==> src/rtl/pipe_ctrl_pkg.sv <==
// Shared opcodes, ALU-op encodings and the control bundle that rides the pipeline.
// The multiply opcode is only decoded when CTRL_MUL_EN is defined.
package pipe_ctrl_pkg;

    localparam logic [5:0] OP_RTYPE = 6'b000001;
    localparam logic [5:0] OP_LW    = 6'b100011;
    localparam logic [5:0] OP_SW    = 6'b101011;
    localparam logic [5:0] OP_BEQ   = 6'b000100;
    localparam logic [5:0] OP_J     = 6'b001100;
    localparam logic [5:0] OP_MUL   = 6'b011100;

    localparam int ALU_OP_BITS = 2;
    localparam logic [ALU_OP_BITS-1:0] ALU_NONE   = 2'b00;
    localparam logic [ALU_OP_BITS-1:0] ALU_BRANCH = 2'b01;
    localparam logic [ALU_OP_BITS-1:0] ALU_RTYPE  = 2'b10;
    localparam logic [ALU_OP_BITS-1:0] ALU_MEM    = 2'b11;

    typedef struct packed {
        logic                   reg_dst;
        logic                   reg_write;
        logic                   mem_to_reg;
        logic [ALU_OP_BITS-1:0] alu_op;
        logic                   alu_src;
        logic                   mem_read;
        logic                   mem_write;
        logic                   branch;
        logic                   jump;
        logic                   mul;
    } ctrl_bundle_t;

    localparam ctrl_bundle_t CTRL_BUBBLE = '0;

endpackage

==> src/rtl/pipe_ctrl_unit_decode.sv <==
// ID-stage opcode decoder: purely combinational opcode -> control bundle.
// Opcode 011100 decodes as MUL only when CTRL_MUL_EN is defined.
module ctrl_decode
    import pipe_ctrl_pkg::*;
#(
    parameter int OPCODE_W = 6
) (
    input  logic [OPCODE_W-1:0] opcode,
    output ctrl_bundle_t        ctrl
);

    always_comb begin
        ctrl = CTRL_BUBBLE;
        case (opcode)
            OPCODE_W'(OP_RTYPE): begin
                ctrl.reg_dst    = 1'b1;
                ctrl.reg_write  = 1'b1;
                ctrl.mem_to_reg = 1'b1;
                ctrl.alu_op     = ALU_RTYPE;
            end
            OPCODE_W'(OP_LW): begin
                ctrl.reg_write = 1'b1;
                ctrl.alu_src   = 1'b1;
                ctrl.mem_read  = 1'b1;
                ctrl.alu_op    = ALU_MEM;
            end
            OPCODE_W'(OP_SW): begin
                ctrl.alu_src   = 1'b1;
                ctrl.mem_write = 1'b1;
                ctrl.alu_op    = ALU_MEM;
            end
            OPCODE_W'(OP_BEQ): begin
                ctrl.branch = 1'b1;
                ctrl.alu_op = ALU_BRANCH;
            end
            OPCODE_W'(OP_J): begin
                ctrl.jump = 1'b1;
            end
`ifdef CTRL_MUL_EN
            OPCODE_W'(OP_MUL): begin
                ctrl.reg_dst    = 1'b1;
                ctrl.reg_write  = 1'b1;
                ctrl.mem_to_reg = 1'b1;
                ctrl.alu_op     = ALU_RTYPE;
                ctrl.mul        = 1'b1;
            end
`endif
            default: ;
        endcase
    end

endmodule

==> src/rtl/pipe_ctrl_unit.sv <==
// Pipelined control for the 5-stage MIPS core: decode, ID/EX/MEM/WB control registers,
// load-use stall, branch/jump flush. CTRL_MUL_EN adds the multi-cycle multiply sequencer.
module pipe_ctrl_unit
    import pipe_ctrl_pkg::*;
#(
    parameter int OPCODE_W = 6,
    parameter int REG_W    = 5,
    parameter int ALU_OP_W = 2,
    parameter int MUL_LAT  = 4
) (
    input  logic                clk,
    input  logic                rst,
    input  logic [OPCODE_W-1:0] id_opcode,
    input  logic [REG_W-1:0]    id_rs,
    input  logic [REG_W-1:0]    id_rt,
    input  logic [REG_W-1:0]    id_rd,
    input  logic                branch_taken,
    output logic                stall,
    output logic                flush_ifid,
    output logic                pc_src,
    output logic                jump,
    output logic                ex_alu_src,
    output logic                ex_reg_dst,
    output logic                ex_branch,
    output logic [ALU_OP_W-1:0] ex_alu_op,
    output logic                ex_mul,
    output logic                mem_read,
    output logic                mem_write,
    output logic                wb_reg_write,
    output logic                wb_mem_to_reg,
    output logic [REG_W-1:0]    wb_dst
);

    ctrl_bundle_t     id_ctrl, idex_ctrl, idex_d, exmem_ctrl, exmem_d, memwb_ctrl;
    logic [REG_W-1:0] id_dst, idex_dst, idex_dst_d, exmem_dst, exmem_dst_d, memwb_dst;
    logic             br_take, load_use, mul_busy;

    ctrl_decode #(.OPCODE_W(OPCODE_W)) u_decode (
        .opcode (id_opcode),
        .ctrl   (id_ctrl)
    );

    // Instructions that never write back carry dst 0 so hazard checks ignore them.
    assign id_dst = id_ctrl.reg_write ? (id_ctrl.reg_dst ? id_rd : id_rt) : '0;

    assign br_take  = idex_ctrl.branch & branch_taken;
    assign load_use = idex_ctrl.mem_read && (idex_dst != '0) &&
                      ((idex_dst == id_rs) || (idex_dst == id_rt));

    assign pc_src     = br_take;
    assign stall      = !br_take && (mul_busy || load_use);
    assign jump       = !br_take && !mul_busy && !load_use && id_ctrl.jump;
    assign flush_ifid = br_take | jump;

    always_comb begin
        idex_d      = id_ctrl;
        idex_dst_d  = id_dst;
        exmem_d     = idex_ctrl;
        exmem_dst_d = idex_dst;
        if (br_take) begin
            idex_d     = CTRL_BUBBLE;
            idex_dst_d = '0;
        end else if (mul_busy) begin
            idex_d     = idex_ctrl;
            idex_dst_d = idex_dst;
        end else if (load_use || id_ctrl.jump) begin
            idex_d     = CTRL_BUBBLE;
            idex_dst_d = '0;
        end
        if (mul_busy) begin
            exmem_d     = CTRL_BUBBLE;
            exmem_dst_d = '0;
        end
    end

    always_ff @(posedge clk) begin
        if (rst) begin
            idex_ctrl  <= CTRL_BUBBLE;
            exmem_ctrl <= CTRL_BUBBLE;
            memwb_ctrl <= CTRL_BUBBLE;
            idex_dst   <= '0;
            exmem_dst  <= '0;
            memwb_dst  <= '0;
        end else begin
            idex_ctrl  <= idex_d;
            exmem_ctrl <= exmem_d;
            memwb_ctrl <= exmem_ctrl;
            idex_dst   <= idex_dst_d;
            exmem_dst  <= exmem_dst_d;
            memwb_dst  <= exmem_dst;
        end
    end

`ifdef CTRL_MUL_EN
    localparam int CNT_W = $clog2(MUL_LAT);

    typedef enum logic {MUL_IDLE, MUL_BUSY} mul_state_t;

    mul_state_t       mul_state;
    logic [CNT_W-1:0] mul_cnt;

    // BUSY covers the first MUL_LAT-1 EX cycles; the last EX cycle runs unstalled
    // so the MUL drains to MEM on the edge after the count reaches 0.
    always_ff @(posedge clk) begin
        if (rst) begin
            mul_state <= MUL_IDLE;
            mul_cnt   <= '0;
        end else begin
            case (mul_state)
                MUL_IDLE: begin
                    if (idex_d.mul) begin
                        mul_state <= MUL_BUSY;
                        mul_cnt   <= CNT_W'(MUL_LAT - 1);
                    end
                end
                MUL_BUSY: begin
                    mul_cnt <= mul_cnt - 1'b1;
                    if (mul_cnt == CNT_W'(1)) mul_state <= MUL_IDLE;
                end
                default: mul_state <= MUL_IDLE;
            endcase
        end
    end

    assign mul_busy = (mul_state == MUL_BUSY);
    assign ex_mul   = idex_ctrl.mul;
`else
    assign mul_busy = 1'b0;
    assign ex_mul   = 1'b0;

    logic unused_mul;
    assign unused_mul = ^{idex_ctrl.mul, 32'(MUL_LAT)};
`endif

    assign ex_alu_src    = idex_ctrl.alu_src;
    assign ex_reg_dst    = idex_ctrl.reg_dst;
    assign ex_branch     = idex_ctrl.branch;
    assign ex_alu_op     = ALU_OP_W'(idex_ctrl.alu_op);
    assign mem_read      = exmem_ctrl.mem_read;
    assign mem_write     = exmem_ctrl.mem_write;
    assign wb_reg_write  = memwb_ctrl.reg_write;
    assign wb_mem_to_reg = memwb_ctrl.mem_to_reg;
    assign wb_dst        = memwb_dst;

    // Later stages only consume a subset of the bundle.
    logic unused_bits;
    assign unused_bits = ^{idex_ctrl.jump, idex_ctrl.reg_write, idex_ctrl.mem_to_reg,
                           idex_ctrl.mem_read, idex_ctrl.mem_write, exmem_ctrl, memwb_ctrl};

endmodule

==> config.mk <==
export PLATFORM = asap7
export DESIGN_NAME = pipe_ctrl_unit
export DESIGN_NICKNAME = d
export VERILOG_FILES = /design/src/rtl/pipe_ctrl_pkg.sv /design/src/rtl/pipe_ctrl_unit_decode.sv /design/src/rtl/pipe_ctrl_unit.sv
export SDC_FILE = /design/constraint.sdc
export NUM_CORES = 1
export LEC_CHECK = 0
export ABC_CLOCK_PERIOD_IN_PS = 350
export BUFFER_PORTS_ARGS = -buffer_cell BUFx2_ASAP7_75t_R
export CAP_MARGIN = 30
export CORE_MARGIN = 3
export CORE_UTILIZATION = 45
export CORNER = BC
export DETAILED_ROUTE_END_ITERATION = 8
export PLACE_DENSITY = 0.67
export SLEW_MARGIN = 10
export SYNTH_ARGS = -nofsm -noshare
export SYNTH_HDL_FRONTEND = slang
export SYNTH_HIERARCHICAL = 1
export SYNTH_MINIMUM_KEEP_SIZE = 0
export SYNTH_SLANG_ARGS = --single-unit
==> constraint.sdc <==
# times in ps, capacitances in fF
create_clock -name clk -period 350 [get_ports clk]
set_input_delay 0 -clock clk [delete_from_list [all_inputs] [get_ports clk]]
set_output_delay 0 -clock clk [all_outputs]
set_load 5 [all_outputs]
==> asap7_excerpts/config.mk <==
# Excerpt of asap7/config.mk
# A value set with ?= is a default, which the design's own settings replace.
export DONT_USE_CELLS          = *x1p*_ASAP7* *xp*_ASAP7*
export DONT_USE_CELLS          += SDF* ICG*
export IO_PLACER_H             ?= M4
export IO_PLACER_V             ?= M5
export PLACE_DENSITY ?= 0.60
export MIN_ROUTING_LAYER       ?= M2
export MIN_CLK_ROUTING_LAYER   ?= M4
export MAX_ROUTING_LAYER       ?= M7
==> asap7_excerpts/tech.lef <==
# Excerpt of asap7/lef/asap7_tech_1x_201209.lef
LAYER M2
  TYPE ROUTING ;
  DIRECTION HORIZONTAL ;
  WIDTH 0.018 ;
  PITCH 0.045 0.036 ;
END M2
LAYER M3
  TYPE ROUTING ;
  DIRECTION VERTICAL ;
  PITCH 0.036 ;
  WIDTH 0.018 ;
END M3
LAYER M4
  TYPE ROUTING ;
  DIRECTION HORIZONTAL ;
  PITCH 0.048 ;
  WIDTH 0.024 ;
END M4
LAYER M5
  TYPE ROUTING ;
  DIRECTION VERTICAL ;
  PITCH 0.048 ;
  WIDTH 0.024 ;
END M5
LAYER M6
  TYPE ROUTING ;
  DIRECTION HORIZONTAL ;
  PITCH 0.064 ;
  WIDTH 0.032 ;
END M6
LAYER M7
  TYPE ROUTING ;
  DIRECTION VERTICAL ;
  PITCH 0.064 ;
  WIDTH 0.032 ;
  TYPE ROUTING ;
  DIRECTION VERTICAL ;
END M7
# Excerpt of asap7/lef/asap7sc7p5t_28_R_1x_220121a.lef
SITE asap7sc7p5t
  CLASS CORE ;
  SIZE 0.054 BY 0.270 ;
END asap7sc7p5t
==> asap7_excerpts/setRC.tcl <==
# Excerpt of asap7/setRC.tcl
# Resistance in kohm and capacitance in fF, per um of wire. Final timing uses extracted values instead.
set_layer_rc -layer M2 -resistance 4.62311E-02 -capacitance 1.84542E-01
set_layer_rc -layer M3 -resistance 3.63251E-02 -capacitance 1.53955E-01
set_layer_rc -layer M4 -resistance 2.03083E-02 -capacitance 1.89434E-01
set_layer_rc -layer M5 -resistance 1.93005E-02 -capacitance 1.71593E-01
set_layer_rc -layer M6 -resistance 1.18619E-02 -capacitance 1.76146E-01
set_layer_rc -layer M7 -resistance 1.25311E-02 -capacitance 1.47030E-01
set_wire_rc -signal -resistance 3.23151E-02 -capacitance 1.73323E-01
set_wire_rc -clock -resistance 5.13971E-02 -capacitance 1.44549E-01
==> asap7_excerpts/cells.lib <==
/* Excerpt of the cell library that the flow read, with its values unchanged. Cells: for some kinds
   of gate, the type with the most total area after synthesis. Some cells of the worst setup path
   after layout are included. Delay tables are given for some arcs of that path. Further tables are
   examples, with their first few index points only. Units and nominal conditions, the same in each
   file, are given once. Everything else is left out. */
/* asap7/lib/NLDM/asap7sc7p5t_INVBUF_RVT_FF_nldm_220122.lib.gz */
library (asap7sc7p5t_INVBUF_RVT_FF_nldm_211120) {
  delay_model : table_lookup;
  capacitive_load_unit (1,ff);
  leakage_power_unit : "1pW";
  time_unit : "1ps";
  voltage_unit : "1V";
  nom_temperature : 0;
  nom_voltage : 0.77;
  operating_conditions (PVT_0P77V_0C) {
    process : 1;
    temperature : 0;
    voltage : 0.77;
  }
  cell (INVx1_ASAP7_75t_R) {
    area : 0.04374;
    leakage_power () {
      value : 32.6162;
    }
    pin (Y) {
      direction : output;
      function : "!A";
    }
    pin (A) {
      direction : input;
      capacitance : 0.683716;
      rise_capacitance : 0.683678;
      fall_capacitance : 0.683716;
    }
  }
}
/* asap7/lib/NLDM/asap7sc7p5t_SIMPLE_RVT_FF_nldm_211120.lib.gz */
library (asap7sc7p5t_SIMPLE_RVT_FF_nldm_250407) {
  lu_table_template (delay_template_7x7) {
    variable_1 : input_net_transition;
    variable_2 : total_output_net_capacitance;
  }
  cell (AND3x1_ASAP7_75t_R) {
    area : 0.08748;
    cell_leakage_power : 64.4823;
    leakage_power () {
      value : 64.4823;
    }
    pin (Y) {
      direction : output;
      function : "(A * B * C)";
    }
    pin (A) {
      direction : input;
      capacitance : 0.653322;
      rise_capacitance : 0.652422;
      fall_capacitance : 0.653322;
    }
    pin (B) {
      direction : input;
      capacitance : 0.612447;
      rise_capacitance : 0.612447;
      fall_capacitance : 0.601276;
    }
    pin (C) {
      direction : input;
      capacitance : 0.645417;
      rise_capacitance : 0.645417;
      fall_capacitance : 0.633478;
    }
  }
  cell (NOR2x1_ASAP7_75t_R) {
    area : 0.08748;
    cell_leakage_power : 45.8729;
    leakage_power () {
      value : 45.8729;
    }
    pin (Y) {
      direction : output;
      function : "(!A * !B)";
    }
    pin (A) {
      direction : input;
      capacitance : 1.08944;
      rise_capacitance : 1.05275;
      fall_capacitance : 1.08944;
    }
    pin (B) {
      direction : input;
      capacitance : 1.10419;
      rise_capacitance : 1.10419;
      fall_capacitance : 1.10223;
    }
  }
  cell (OR5x1_ASAP7_75t_R) {
    area : 0.11664;
    pin (Y) {
      direction : output;
      function : "(A) + (B) + (C) + (D) + (E)";
      timing () {
        related_pin : "B";
        timing_sense : positive_unate;
        timing_type : combinational;
        cell_fall (delay_template_7x7) {
          index_1 ("5, 10, 20, 40, 80, 160, 320");
          index_2 ("0.72, 1.44, 2.88, 5.76, 11.52, 23.04, 46.08");
          values ( \
            "27.619, 30.7983, 35.9428, 44.4365, 59.1657, 86.4458, 139.865", \
            "28.5754, 31.7457, 36.8997, 45.3924, 60.125, 87.4072, 140.828", \
            "30.6456, 33.8186, 38.9584, 47.469, 62.2066, 89.4968, 142.914", \
            "34.6986, 37.9151, 43.0967, 51.6327, 66.4131, 93.7311, 147.138", \
            "40.9411, 44.2135, 49.5397, 58.2588, 73.3213, 100.796, 154.209", \
            "51.028, 54.4637, 59.9284, 68.7626, 83.8118, 111.597, 165.28", \
            "67.393, 71.1619, 77.0051, 86.16, 101.471, 129.184, 182.915" \
          );
        }
      }
    }
    pin (A) {
      direction : input;
      capacitance : 0.56734;
      rise_capacitance : 0.56734;
      fall_capacitance : 0.565436;
    }
    pin (B) {
      direction : input;
      capacitance : 0.522478;
      rise_capacitance : 0.511084;
      fall_capacitance : 0.522478;
    }
    pin (C) {
      direction : input;
      capacitance : 0.520474;
      rise_capacitance : 0.508527;
      fall_capacitance : 0.520474;
    }
    pin (D) {
      direction : input;
      capacitance : 0.52088;
      rise_capacitance : 0.508005;
      fall_capacitance : 0.52088;
    }
    pin (E) {
      direction : input;
      capacitance : 0.561649;
      rise_capacitance : 0.547954;
      fall_capacitance : 0.561649;
    }
  }
  cell (XNOR2x2_ASAP7_75t_R) {
    area : 0.16038;
    cell_leakage_power : 154.365;
    leakage_power () {
      value : 154.365;
    }
    pin (Y) {
      direction : output;
      function : "(A * B) + (!A * !B)";
    }
    pin (A) {
      direction : input;
      capacitance : 1.08224;
      rise_capacitance : 1.07583;
      fall_capacitance : 1.08224;
    }
    pin (B) {
      direction : input;
      capacitance : 1.01434;
      rise_capacitance : 1.01434;
      fall_capacitance : 0.918217;
    }
  }
}
/* asap7/lib/NLDM/asap7sc7p5t_SEQ_RVT_FF_nldm_220123.lib */
library (asap7sc7p5t_SEQ_RVT_FF_nldm_220123) {
  lu_table_template (delay_template_7x7) {
    variable_1 : input_net_transition;
    variable_2 : total_output_net_capacitance;
  }
  power_lut_template (passive_power_template_7x1) {
    variable_1 : input_transition_time;
  }
  cell (DFFHQNx1_ASAP7_75t_R) {
    area : 0.2916;
    leakage_power () {
      value : 150.698;
    }
    pin (QN) {
      direction : output;
      function : "IQN";
      timing () {
        related_pin : "CLK";
        timing_sense : non_unate;
        timing_type : rising_edge;
        cell_rise (delay_template_7x7) {
          index_1 ("5, 10, 20, 40, 80, 160, 320");
          index_2 ("0.72, 1.44, 2.88, 5.76, 11.52, 23.04, 46.08");
          values ( \
            "33.7549, 37.0862, 42.5329, 51.6495, 67.6078, 98.0141, 158.312", \
            "35.3278, 38.6193, 44.0722, 53.2093, 69.1807, 99.5755, 159.863", \
            "37.8917, 41.225, 46.6707, 55.7888, 71.7458, 102.15, 162.447", \
            "41.5975, 44.9369, 50.3807, 59.4977, 75.4545, 105.863, 166.15", \
            "46.4214, 49.7606, 55.2055, 64.3239, 80.2705, 110.691, 170.977", \
            "52.6827, 56.0193, 61.4665, 70.5944, 86.5556, 116.977, 177.287", \
            "60.1412, 63.481, 68.9239, 78.0464, 94.0076, 124.42, 184.711" \
          );
        }
      }
    }
    pin (CLK) {
      direction : input;
      capacitance : 0.52201;
      rise_capacitance : 0.517449;
      fall_capacitance : 0.52201;
      internal_power () {
        when : "(!D * !QN)";
        fall_power (passive_power_template_7x1) {
          index_1 ("5, 10");
          values ( \
            "0.729938, 0.724046" \
          );
        }
      }
    }
    pin (D) {
      direction : input;
      capacitance : 0.62135;
      rise_capacitance : 0.62135;
      fall_capacitance : 0.619256;
    }
    ff (IQN,IQNN) {
      clocked_on : "CLK";
      next_state : "!D";
    }
  }
}
Yosys cells after proc, flatten, opt, wreduce, memory -nomap -nowiden
Index checks and enable logic that the tools add are counted.
W data, S select, Z words.
{"block": "classes", "n_reduce_logical": 14, "n_bitwise": 3, "muxes": 9, "n_eq_ne": 7}
{"cell": "$eq A6 B6 Y1 const B", "n": 2}
{"cell": "$eq A5 B5 Y1", "n": 2}
{"cell": "$mux W1", "n": 7}
{"cell": "$eq A6 B1 Y1 const B", "n": 1}
{"cell": "$eq A6 B3 Y1 const B", "n": 1}
{"cell": "$eq A6 B4 Y1 const B", "n": 1}
{"cell": "$pmux W2 S3", "n": 1}
{"cell": "$logic_and A1 B1 Y1", "n": 5}
{"cell": "$mux W5", "n": 1}
{"cell": "$reduce_bool A5 Y1", "n": 1}
{"cell": "$reduce_or A2 Y1", "n": 2}
{"cell": "$reduce_or A4 Y1", "n": 1}
{"cell": "$reduce_or A3 Y1", "n": 1}
{"cell": "$logic_not A1 Y1", "n": 2}
{"cell": "$logic_or A1 B1 Y1", "n": 2}
{"cell": "$and A1 B1 Y1", "n": 1}
{"cell": "$not A1 Y1", "n": 1}
{"cell": "$or A1 B1 Y1", "n": 1}
{"block": "totals", "register_bits": 29, "output_inout_bits": 19, "elab_cells": 49, "input_bits": 24}

Longest topological paths before layout
{"block": "logic_depth", "word_depth": 7, "ltp_mapped": 7, "ltp_nobuf": 5}

By module
Netlist, hierarchy kept.
{"mod": "pipe_ctrl_unit", "area_each_um2": 16.680, "cells_per_inst": 114, "seq_area_each_um2": 8.748, "instances": 1}
{"mod": "ctrl_decode", "area_each_um2": 2.581, "cells_per_inst": 24, "seq_area_each_um2": 0.000, "instances": 1}

Worst setup path after synthesis
Ideal clock, no wire load.
{"block": "synth_timing", "path_type": "reg2out", "startpoint": "reg idex_dst[1]", "endpoint": "out flush_ifid", "arrival_ps": 178.5, "t_required_ps": 350.0, "path_slack_ps": 171.5, "path_stages_with_launch": 7, "cell_sequence": "DFFHQNx1 -> XNOR2x2 -> OR5x1 -> AO221x1 -> BUFx6f -> BUFx12f -> AO21x2"}
{"block": "synth_between", "elab_chain_cells": 7, "word_cells_on_any_way": 10}
{"element": "from (decl)", "line_no": "pipe_ctrl_unit.sv:35", "source": "logic [REG_W-1:0] id_dst, idex_dst, idex_dst_d, exmem_dst, exmem_dst_d, memwb_dst;"}
{"element": "from (signal assigned)", "line_no": "pipe_ctrl_unit.sv:88", "source": "idex_dst <= idex_dst_d;"}
{"element": "$eq A5 B5 Y1 or $reduce_bool A5 Y1 (tied branches)", "line_no": "pipe_ctrl_unit.sv:48, pipe_ctrl_unit.sv:47"}
{"element": "$logic_or A1 B1 Y1 or $logic_and A1 B1 Y1 (tied branches)", "line_no": "pipe_ctrl_unit.sv:48, pipe_ctrl_unit.sv:47"}
{"element": "$logic_and A1 B1 Y1 (*)", "line_no": "pipe_ctrl_unit.sv:47", "source": "assign load_use = idex_ctrl.mem_read && (idex_dst != '0) &&"}
{"element": "$logic_not A1 Y1 (*)", "line_no": "pipe_ctrl_unit.sv:52", "source": "assign jump = !br_take && !mul_busy && !load_use && id_ctrl.jump;"}
{"element": "$logic_and A1 B1 Y1 (*) (2 in a row)", "line_no": "pipe_ctrl_unit.sv:52"}
{"element": "$or A1 B1 Y1 (*)", "line_no": "pipe_ctrl_unit.sv:53", "source": "assign flush_ifid = br_take | jump;"}
{"element": "to (decl)", "line_no": "pipe_ctrl_unit.sv:19", "source": "output logic flush_ifid,"}
Every way passes the cells marked *; elsewhere a longest branch is shown, timed or not.

Final worst setup path
{"block": "layout_timing", "startpoint": "reg idex_dst[1]", "endpoint": "out jump"}
{"block": "layout_between", "elab_chain_cells": 6, "word_cells_on_any_way": 9}
{"element": "$eq A5 B5 Y1 or $reduce_bool A5 Y1 (tied branches)", "line_no": "pipe_ctrl_unit.sv:48, pipe_ctrl_unit.sv:47"}
{"element": "$logic_or A1 B1 Y1 or $logic_and A1 B1 Y1 (tied branches)", "line_no": "pipe_ctrl_unit.sv:48, pipe_ctrl_unit.sv:47"}
{"element": "$logic_and A1 B1 Y1 (*)", "line_no": "pipe_ctrl_unit.sv:47"}
{"element": "$logic_not A1 Y1 (*)", "line_no": "pipe_ctrl_unit.sv:52"}
{"element": "$logic_and A1 B1 Y1 (*) (2 in a row)", "line_no": "pipe_ctrl_unit.sv:52"}
{"element": "to (decl)", "line_no": "pipe_ctrl_unit.sv:21", "source": "output logic jump,"}
Marks and branches as above.

Use of the excerpt's cells after synthesis
{"cell": "DFFHQNx1", "n": 30, "total_area_um2": 8.748}
{"cell": "NOR2x1", "n": 19, "total_area_um2": 1.662}
{"cell": "XNOR2x2", "n": 7, "total_area_um2": 1.123}
{"cell": "INVx1", "n": 20, "total_area_um2": 0.875}
{"cell": "AND3x1", "n": 9, "total_area_um2": 0.787}
{"cell": "OR5x1", "n": 2, "total_area_um2": 0.233}
{"cell": "types not in the excerpt (17)", "n": 51, "total_area_um2": 5.832}
{"cell": "total", "n": 138, "total_area_um2": 19.260}

Worst setup path after layout, arc by arc
Loads are pin plus wire capacitance. Wire resistance can move a delay away from a plain table lookup.
{"block": "layout_launch", "path_type": "reg2out", "launch_clock_arrival_ps": 35.4}
{"cell": "DFFHQNx1", "pins": "CLK to QN", "edge_in_out": "rise to rise", "input_wire_delay_ps": 0.0, "in_slew_ps": 19.3, "load_cap_fF": 4.78, "cell_delay_ps": 52.3}
{"cell": "XNOR2x2", "pins": "A to Y", "edge_in_out": "rise to fall", "input_wire_delay_ps": 0.3, "in_slew_ps": 38.0, "load_cap_fF": 0.70, "cell_delay_ps": 29.8}
{"cell": "OR5x1", "pins": "B to Y", "edge_in_out": "fall to fall", "input_wire_delay_ps": 0.1, "in_slew_ps": 7.2, "load_cap_fF": 0.67, "cell_delay_ps": 27.8}
{"cell": "AO221x1", "pins": "A2 to Y", "edge_in_out": "fall to fall", "input_wire_delay_ps": 0.1, "in_slew_ps": 10.8, "load_cap_fF": 12.54, "cell_delay_ps": 50.5}
{"cell": "OA211x2", "pins": "C to Y", "edge_in_out": "fall to fall", "input_wire_delay_ps": 4.0, "in_slew_ps": 71.7, "load_cap_fF": 0.59, "cell_delay_ps": 46.8}
{"cell": "BUFx2", "pins": "A to Y", "edge_in_out": "fall to fall", "input_wire_delay_ps": 0.0, "in_slew_ps": 10.6, "load_cap_fF": 5.45, "cell_delay_ps": 20.4}
{"block": "layout_path_end", "arrival_ps": 268.2, "t_required_ps": 350.0, "path_slack_ps": 81.8}

==> out/metrics.cfg <==
[power]
p_leak_uw = 0.01458
power.switching_uw = 57.00
power_frac_comb_pct = 11.5
p_total_uw = 250.7
peakVddDrop_mv = 2.784
pwr-share-clk_pct = 36.7
seq_power_share_pct = 51.8
intPower_uw = 193.7
powerDensity_mw_per_mm2 = 10170
p_sw_share_pct = 22.74

[layout]
layout_common_cells = BUFx2 (69), DFFHQNx1 (30), INVx1 (20)
drive_gt1_share_pct = 48.98
diodes = 0
layout_commonest_cell = BUFx2
final_nets = 219
syn_to_final_growth_pct = 28.50

[floorplanning]
coreArea_sq_um = 40.24
pin_count = 43
die_height_um = 12.53
die_w_um = 12.53
dieArea_sq_um = 157.0
rows = 23
start_util_pct = 47.68

[grt]
grt_util_m4_pct = 2.589
overflow = 0
busiest_layer = M3
grt_max_degree = 18
use_m3_pct = 5.645
grt_usage_pct = 3.089
grt_pass1_vias = 1308
grt_pass1_wl_um = 590
grt_util_m2_pct = 4.061

[detailed_routing]
wl_m4_um = 62
vias_per_cell = 5.116
routed_wirelength_um = 387
wirelength_m2_um = 98
routedWlPerCell_um = 1.599
dr.pass1.iters = 2
drtAntennaViolNets = 0
dr_wl_m3_um = 165
first_iter_violations = 35
vias = 1238
drc = 0

[worst_setup_path]
path_class = register to output port
arrival_ps = 268
cp.required_ps = 350
worstRegToRegCells = 4
cp_max_fo = 17
cp-end-kind = output port
r2r-start = idex_dst[4]$_SDFF_PP0_
cp-startpoint = idex_dst[1]$_SDFF_PP0_
crit_path_start_kind = register

[synth]
syn_avg_cell_area_sq_um = 0.1401
yosysWarnings = 33
syn_inst = 137
netlist_area_sq_um = 19.19

[clock_tree]
clk_pin_slew_worst_paths_ps = 21
cts_tree = built
cts_resized = 0
cts_inserted_buffers = 5
cts_setup_buffers = 0
cts_hold_buf = 22
cts_root_buffer = BUFx2
numClockSinks = 30
insertion_delay_ps = 36
cts_max_level = 2
clock_path_buffers = 2

[sta]
setup_tns_ps = 0
fmax_mhz = 3729
worst_slew_pin_slew_ps = 84.46
hold_viol = 0
timing.slew.headroom_pct = 73.61
rsz0062_at_grt = no
skew_ps = 2.684
period_minus_slack_ps = 268.2
slew_viol_final = 0
finalCritPeriodShare_pct = 76.63
setup_viol = 0

[min_path]
hold_depth = 3
min_from = id_opcode[5]
hp-class = input pin to register

[placed_design]
place_hpwl_um = 326.9
portBuffers = 41
place.gp.congestion = 0.4689

[run_status]
status = finished clean

[job]
maxCapViolCount = 0

[metal layers]
metal | part of all wire, % | up-vias
M1 | - | 543
M2 | 25 | 602
M3 | 43 | 62
M4 | 16 | 31
M5 | 16 | 0
M6 | 0 | 0
M7 | 0 | -
[critical path, cell delays in order, from the launching register on]
cell and delay, ps:
DFFHQNx1 52, XNOR2x2 30, OR5x1 28, AO221x1 51, OA211x2 47, BUFx2 20
[cell type report]
cell class	count	area, sq um
tie	1	0.04374
fill	214	15.59
inverter	20	0.8748
sequential	30	8.748
multi-input combinational	74	8.267
timing repair buffer	63	4.593
clock buffer	8	0.7873
tap	46	1.341
[metrics by stage]
step	cells	util, %	setup WS, ps	area, sq um	hold WS [ps]
floorplan	136	-	171.5	19.14	8.681
global placement	212	55.33	127.1	22.26	28.06
detailed placement	212	55.33	125.6	22.26	27.97
CTS	242	61.27	83.00	24.65	2.190
global route	242	61.27	73.47	24.65	1.539
finish	242	61.27	81.81	24.65	3.011
[worst paths after layout]
check,to,slack [ps]
setup / recovery,jump,82
hold / removal,ex_alu_src$_SDFF_PP0_,3
setup reg to reg,idex_dst[1]$_SDFF_PP0_,159
hold reg to reg,wb_dst[3]$_SDFF_PP0_,31
[power by group through the flow]
stage	Combinational [uW]	Clock [uW]	Sequential, uW
3_5_place_dp	23.9	0	135
5_1_grt	30.0	97.3	130
4_1_cts	28.8	92.9	130
6_report	28.8	92.0	130
2_1_floorplan	16.8	0	135
3_3_place_gp	23.5	0	135
Note: power is estimated with default switching activity, not from simulation.
